$ cat src/rtl/ccff_pkg.sv
// Shared types and constants for the configuration-chain loader.
//   state_t          : loader FSM states
//   PREAMBLE_DEFAULT : pattern shifted ahead of the payload, checked on the tail
//   nbytes()         : bytes needed to cover a chain of the given length
package ccff_pkg;

  typedef enum logic [2:0] {IDLE, PRE, PAY, DONE, ERR} state_t;

  localparam logic [7:0] PREAMBLE_DEFAULT = 8'hA5;

  function automatic int nbytes(input int chain_len);
    return (chain_len + 7) / 8;
  endfunction

endpackage

$ cat src/rtl/ccff_loader_if.sv
// Byte input bus plus serial chain connection of the loader.
//   cfg_data/cfg_valid/cfg_ready : byte stream, MSB shifted first
//   ccff_head/ccff_en            : serial data and shift enable into the chain
//   ccff_tail                    : last flop of the chain, back to the loader
// slave  = loader side, master = bitstream source / chain side.
interface ccff_loader_if;
  logic [7:0] cfg_data;
  logic       cfg_valid;
  logic       cfg_ready;
  logic       ccff_head;
  logic       ccff_en;
  logic       ccff_tail;

  modport slave (
    input  cfg_data, cfg_valid, ccff_tail,
    output cfg_ready, ccff_head, ccff_en
  );

  modport master (
    output cfg_data, cfg_valid, ccff_tail,
    input  cfg_ready, ccff_head, ccff_en
  );
endinterface

$ cat src/rtl/ccff_byte_serializer.sv
// One-byte buffer that turns accepted bytes into an MSB-first bit stream.
//   clk, rst     : clock, async active-high reset
//   clr          : synchronous flush (new load)
//   en           : byte acceptance allowed at all
//   data/valid/ready : byte input; ready only when the buffer is empty
//   pop          : consume the current bit
//   sbit/has_bit : current bit and whether one is available
module ccff_byte_serializer (
  input  logic       clk,
  input  logic       rst,
  input  logic       clr,
  input  logic       en,
  input  logic [7:0] data,
  input  logic       valid,
  output logic       ready,
  input  logic       pop,
  output logic       sbit,
  output logic       has_bit
);
  logic [7:0] buf_q;
  logic [3:0] fill_q;

  assign ready   = en && (fill_q == 4'd0);
  assign sbit    = buf_q[7];
  assign has_bit = (fill_q != 4'd0);

  // Load and pop are mutually exclusive: load needs fill==0, pop needs fill!=0.
  always_ff @(posedge clk or posedge rst) begin
    if (rst) begin
      buf_q  <= '0;
      fill_q <= '0;
    end else if (clr) begin
      buf_q  <= '0;
      fill_q <= '0;
    end else if (valid && ready) begin
      buf_q  <= data;
      fill_q <= 4'd8;
    end else if (pop && has_bit) begin
      buf_q  <= {buf_q[6:0], 1'b0};
      fill_q <= fill_q - 4'd1;
    end
  end
endmodule

$ cat src/rtl/ccff_loader.sv
// Configuration-chain loader: shifts PREAMBLE then CHAIN_LEN payload bits into
// the chain head, and checks that the preamble re-emerges on the chain tail.
//   prog_clk, prog_reset : clock, async active-high reset
//   start                : begin a load (ignored while busy)
//   bus                  : byte input + chain head/enable/tail
//   busy / done / error  : load in progress / verified / preamble mismatch
// PRE_LEN must be 8.
module ccff_loader
  import ccff_pkg::*;
#(
  parameter int         CHAIN_LEN = 23,
  parameter int         PRE_LEN   = 8,
  parameter logic [7:0] PREAMBLE  = PREAMBLE_DEFAULT
) (
  input  logic         prog_clk,
  input  logic         prog_reset,
  input  logic         start,
  ccff_loader_if.slave bus,
  output logic         busy,
  output logic         done,
  output logic         error
);
  localparam int TOTAL = CHAIN_LEN + PRE_LEN;
  localparam int CW    = $clog2(TOTAL + 1);
  localparam logic [CW-1:0] TOT_C = CW'(TOTAL);
  localparam logic [CW-1:0] CL_C  = CW'(CHAIN_LEN);
  localparam logic [CW-1:0] PL_C  = CW'(PRE_LEN);
  localparam logic [CW-1:0] NB_C  = CW'(nbytes(CHAIN_LEN));

  state_t        state_q, state_d;
  logic [CW-1:0] icnt_q;   // bits issued onto ccff_head
  logic [CW-1:0] scnt_q;   // shifts actually taken by the chain
  logic [CW-1:0] acc_q;    // bytes accepted
  logic          mism_q;
  logic          start_go, shift_edge, last_shift, tail_bad, xfer;
  logic          en_d, head_d, pop, ser_bit, has_bit;
  logic [2:0]    tail_idx;

  assign start_go   = start && (state_q == IDLE || state_q == DONE || state_q == ERR);
  // ccff_en is registered, so a high value now means the chain shifts at this edge.
  assign shift_edge = bus.ccff_en;
  assign last_shift = shift_edge && (scnt_q == TOT_C - 1'b1);
  // Tail at shift s carries bit s-CHAIN_LEN, i.e. the preamble for the final 8 shifts.
  assign tail_idx   = 3'(scnt_q - CL_C);
  assign tail_bad   = shift_edge && (scnt_q >= CL_C) &&
                      (bus.ccff_tail != PREAMBLE[3'd7 - tail_idx]);
  assign xfer       = bus.cfg_valid && bus.cfg_ready;

  ccff_byte_serializer u_ser (
    .clk     (prog_clk),
    .rst     (prog_reset),
    .clr     (start_go),
    .en      (busy && (acc_q < NB_C)),
    .data    (bus.cfg_data),
    .valid   (bus.cfg_valid),
    .ready   (bus.cfg_ready),
    .pop     (pop),
    .sbit    (ser_bit),
    .has_bit (has_bit)
  );

  // State register
  always_ff @(posedge prog_clk or posedge prog_reset) begin
    if (prog_reset) state_q <= IDLE;
    else            state_q <= state_d;
  end

  // Next state
  always_comb begin
    state_d = state_q;
    case (state_q)
      IDLE, DONE, ERR: if (start_go) state_d = PRE;
      PRE:             if (icnt_q == PL_C - 1'b1) state_d = PAY;
      PAY:             if (last_shift) state_d = (mism_q || tail_bad) ? ERR : DONE;
      default:         state_d = IDLE;
    endcase
  end

  // Outputs (en_d/head_d are the next values of the registered chain signals)
  always_comb begin
    en_d   = 1'b0;
    head_d = bus.ccff_head;
    pop    = 1'b0;
    busy   = (state_q == PRE) || (state_q == PAY);
    done   = (state_q == DONE);
    error  = (state_q == ERR);
    case (state_q)
      PRE: begin
        en_d   = 1'b1;
        head_d = PREAMBLE[3'd7 - icnt_q[2:0]];
      end
      PAY: begin
        // Empty buffer stalls the chain; head holds its last value.
        if (icnt_q < TOT_C && has_bit) begin
          en_d   = 1'b1;
          head_d = ser_bit;
          pop    = 1'b1;
        end
      end
      default: ;
    endcase
  end

  always_ff @(posedge prog_clk or posedge prog_reset) begin
    if (prog_reset) begin
      bus.ccff_en   <= 1'b0;
      bus.ccff_head <= 1'b0;
      icnt_q        <= '0;
      scnt_q        <= '0;
      acc_q         <= '0;
      mism_q        <= 1'b0;
    end else begin
      bus.ccff_en   <= en_d;
      bus.ccff_head <= head_d;
      if (start_go) begin
        icnt_q <= '0;
        scnt_q <= '0;
        acc_q  <= '0;
        mism_q <= 1'b0;
      end else begin
        if (en_d && icnt_q < TOT_C)       icnt_q <= icnt_q + 1'b1;
        if (shift_edge && scnt_q < TOT_C) scnt_q <= scnt_q + 1'b1;
        if (tail_bad)                     mism_q <= 1'b1;
        if (xfer)                         acc_q  <= acc_q + 1'b1;
      end
    end
  end
endmodule

$ cat src/flat_wrapper.sv
// flat-port wrapper written by rule: the top's interface ports become plain ports
module ccff_loader_flat import ccff_pkg::*;
#(
  parameter int         CHAIN_LEN = 23,
  parameter int         PRE_LEN   = 8,
  parameter logic [7:0] PREAMBLE  = PREAMBLE_DEFAULT
)
  (prog_clk, prog_reset, start, busy, done, error, bus_cfg_data, bus_cfg_valid, bus_ccff_tail, bus_cfg_ready, bus_ccff_head, bus_ccff_en);
  ccff_loader_if bus_i ();
  input  logic prog_clk;
  input  logic prog_reset;
  input  logic start;
  output logic busy;
  output logic done;
  output logic error;
  input wire logic [$bits(bus_i.cfg_data)-1:0] bus_cfg_data;
  input wire logic [$bits(bus_i.cfg_valid)-1:0] bus_cfg_valid;
  input wire logic [$bits(bus_i.ccff_tail)-1:0] bus_ccff_tail;
  output wire logic [$bits(bus_i.cfg_ready)-1:0] bus_cfg_ready;
  output wire logic [$bits(bus_i.ccff_head)-1:0] bus_ccff_head;
  output wire logic [$bits(bus_i.ccff_en)-1:0] bus_ccff_en;
  assign bus_i.cfg_data = bus_cfg_data;
  assign bus_i.cfg_valid = bus_cfg_valid;
  assign bus_i.ccff_tail = bus_ccff_tail;
  assign bus_cfg_ready = bus_i.cfg_ready;
  assign bus_ccff_head = bus_i.ccff_head;
  assign bus_ccff_en = bus_i.ccff_en;
  ccff_loader #(.CHAIN_LEN(CHAIN_LEN), .PRE_LEN(PRE_LEN), .PREAMBLE(PREAMBLE)) u_core (.prog_clk(prog_clk), .prog_reset(prog_reset), .start(start), .bus(bus_i), .busy(busy), .done(done), .error(error));
endmodule
$ cat config.mk
export PLATFORM = ihp-sg13g2
export DESIGN_NAME = ccff_loader_flat
export DESIGN_NICKNAME = d
export VERILOG_FILES = /design/src/rtl/ccff_pkg.sv /design/src/rtl/ccff_loader_if.sv /design/src/rtl/ccff_byte_serializer.sv /design/src/rtl/ccff_loader.sv /design/src/flat_wrapper.sv
export SDC_FILE = /design/constraint.sdc
export NUM_CORES = 1
export LEC_CHECK = 0
export BUFFER_PORTS_ARGS = -buffer_cell sg13g2_buf_2
export CORE_ASPECT_RATIO = 0.8
export CORE_UTILIZATION = 52
export DETAILED_ROUTE_END_ITERATION = 12
export PLACE_DENSITY = 0.76
export SLEW_MARGIN = 30
export SYNTH_ARGS = -nofsm -noshare
export SYNTH_HDL_FRONTEND = slang
export SYNTH_SLANG_ARGS = --single-unit
$ cat constraint.sdc
create_clock -name prog_clk -period 1.02 [get_ports prog_clk]
set_input_delay 0.051 -clock prog_clk [delete_from_list [all_inputs] [get_ports prog_clk]]
set_output_delay 0.051 -clock prog_clk [all_outputs]
set_load 0.05 [all_outputs]
==> impl_metrics.yaml <==
synth:
  syn_nets: 207
  yosys_warnings: 1
  synth.distinct_cells: 32
  synth_mux_area_share_pct: 1.14
  yosysSeqAreaShare_pct: 50.9
  netlist_instances: 194
  synth_simple_gate_area_share_pct: 24.4
  post-synth-top-area-fraction_pct: 50.9
  netlist_area_sq_um: 3180
  synth_area_leader_cell: "dfrbpq_1"
  yosys-top-cells-count: "dfrbpq_1 (33), a21oi_1 (20), nand2_1 (19), o21ai_1 (19), nor2_1 (17)"
  synth_compound_area_share_pct: 15.3
  ys.flop_type: "dfrbpq_1"
  synth_comb_area_leader: "simple AND/OR/NAND/NOR gates"
  synth.most_common_cell: "dfrbpq_1"
  synth_area_per_cell_sq_um: 16.4
  synth-xor-area-share_pct: 3.66
  yosys-top-cells-area: "dfrbpq_1 (51%), a21oi_1 (5.7%), o21ai_1 (5.4%), nand2_1 (4.3%), nor2_1 (3.9%)"
  synth-seq-cells: 33
place:
  dpl.hpwl_mm: 4.70
  gp_congestion: 0.502
  io_buffers: 18
  dp_slack_ns: -0.131
clock_tree:
  cts_tree: "done"
  clk_latency_ns: 0.22
  clock-sinks: 33
  cts_buffer_depth: 2
  cts_max_level: 3
  cts_root_buf: "buf_4"
  cts.clk_slew.worst_paths_ns: 0.04
  cts_buffers: 9
global_routing:
  grt_usage_pct: 7.64
  grt_pass1_wl_mm: 10.7
  grt_pass1_vias: 1804
  grt_max_degree: 9
  globalRouteOverflowTotal: 0
  antenna_found_initial: 0
sta:
  slew-limit-headroom_pct: 89.8
  finalCritPeriodShare_pct: 117
  hold_ws_ns: 0.00942
  fmax_mhz: 835
  tightest_slew_ns: 0.255
  drv_fanout: 0
  skew_ns: 0.00392
  setup_viol: 27
  final.setup.worst_slack_ns: -0.178
  report.final.slew_viol_count: 0
  rsz0062_at_grt: "yes"
  hold_viol: 0
  period_needed_ns: 1.20
detailed_routing:
  metal2_length_mm: 3.89
  metal4WireLength_um: 641
  ant_nets: 0
  wl_per_cell_um: 23.6
  viasPerCell: 6.04
  drcViolationCount: 0
  drtPass1Iterations: 4
  dr_total_vias: 1861
  drtIter0Drc: 183
  drt-total-wl_mm: 7.27
  wl_metal3_mm: 2.73
finish:
  layout-drive-gt1-share_pct: 28.2
  nNetsFinal: 316
  nFillCells: 268
  diodes: 0
  syn2layout_area_growth_pct: 35.8
  final_util_pct: 73.0
floorplanning:
  start_util_pct: 53.7
  num_rows: 18
  dieArea_sq_um: 12800
  die_h_um: 105
  num_tap_cells: 0
  io_pins: 19
  core_region_area_sq_um: 5910
  die_w_um: 122
worst_setup_path:
  cp_slowest_stage_delay_ns: 0.26
  arrival_ns: 1.31
  worst_setup_path_start_kind: "flop"
  worstPathCellList: "and2_1, nand4_1, a221oi_1, mux2_1, a21o_1"
  crit_slowest_cell: "a221oi_1"
  path_max_fanout: 2
  crit_type: "reg -> reg"
  required_ns: 1.13
  endpoint_kind: "flop"
status:
  status: "finished, violations left"
  violations: "setup timing"
run:
  drv_cap: 0
power:
  p_leak_uw: 0.129
  power_uw: 5660
  peakVddDrop_mv: 23.9
  p_per_area_nw_per_um2: 1310
min_path:
  hold_path.class: "in -> reg"
where the power goes:
part	switching (uW)	internal, uW
Clock	329	343
Sequential	180	2340
Combinational	1320	1140
Total	1830	3830
sequential cells by signal, summed over array words and instances, names as in the netlist:
register,cells
u_core.state_q,3
u_core.bus.ccff_en,1
u_core.bus.ccff_head,1
u_core.icnt_q,5
u_core.scnt_q,5
u_core.u_ser.buf_q,8
u_core.acc_q,5
u_core.u_ser.fill_q,4
u_core.mism_q,1
cell usage in the layout, fill, tap and decap left out, types with 11 or more instances in the layout:
master    count
buf_1        69
buf_2        28
dfrbpq_1     20
o21ai_1      19
inv_1        18
nor2_1       15
nand2_1      14
dfrbpq_2     13
a21oi_2      11
and2_1       11
buf_4        11
stage by stage:
stage	TNS, ns	cells	cell area, sq um
after CTS	-0.792	296	4120
after floorplan	-1.15	194	3210
final	-1.97	308	4310
after detailed placement	-1.05	259	3710
after global placement	-0.315	259	3710
after global routing	-3.88	308	4310
cell families after synthesis:
group           after synthesis
xor+xnor                      8
simple gates                 84
flops                        33
mux                           2
buf+inv                      18
compound gates               49
routing by layer:
metal	vias up	GRT usage (%)	part of all wire (%)
Metal1	928	-	-
Metal2	830	19.4	54
Metal3	101	11.1	37
Metal4	2	1.03	8.8
Metal5	-	0	0.096
what timing repair did:
action                                  in CTS  in global routing
endpoints found under the hold margin        0                  0
endpoints found under the setup margin      26                 34
gates resized for setup                     23                 25
pin swaps                                   30                 22
hold buffers                                 0                  0
setup buffers                               21                 15
area by class of cell:
type,instances,area (sq um),area share (%)
multi-input combinational,143,1520,35.2
clock inverter,7,38.1,0.883
timing repair buffer,105,925,21.5
inverter,11,59.9,1.39
clock buffer,9,131,3.03
sequential,33,1640,38.0
critical path, delay by kind of cell, from the launching register on:
family / cells / cell delay (ns)
flip-flops: 1 / 0.19
multiplexers: 1 / 0.21
AND/OR/NAND/NOR: 2 / 0.32
AO/OA/AOI/OAI: 2 / 0.37
worst paths after layout:
path | from | end | slack (ns) | cells past startpoint
setup / recovery | u_core.icnt_q[0] | u_core.state_q[1] | -0.18 | 5
min in group asynchronous | prog_reset | u_core.u_ser.buf_q[4] | 0.19 | 2
max in group asynchronous | prog_reset | u_core.acc_q[4] | 0.51 | 3
hold reg to reg | u_core.acc_q[4] | u_core.acc_q[4] | 0.28 | 1
hold / removal | bus_cfg_data[0] | u_core.u_ser.buf_q[0] | 0.009 | 3
setup reg to reg | u_core.icnt_q[0] | u_core.state_q[1] | -0.18 | 5
(Power assumes the default switching activity.)
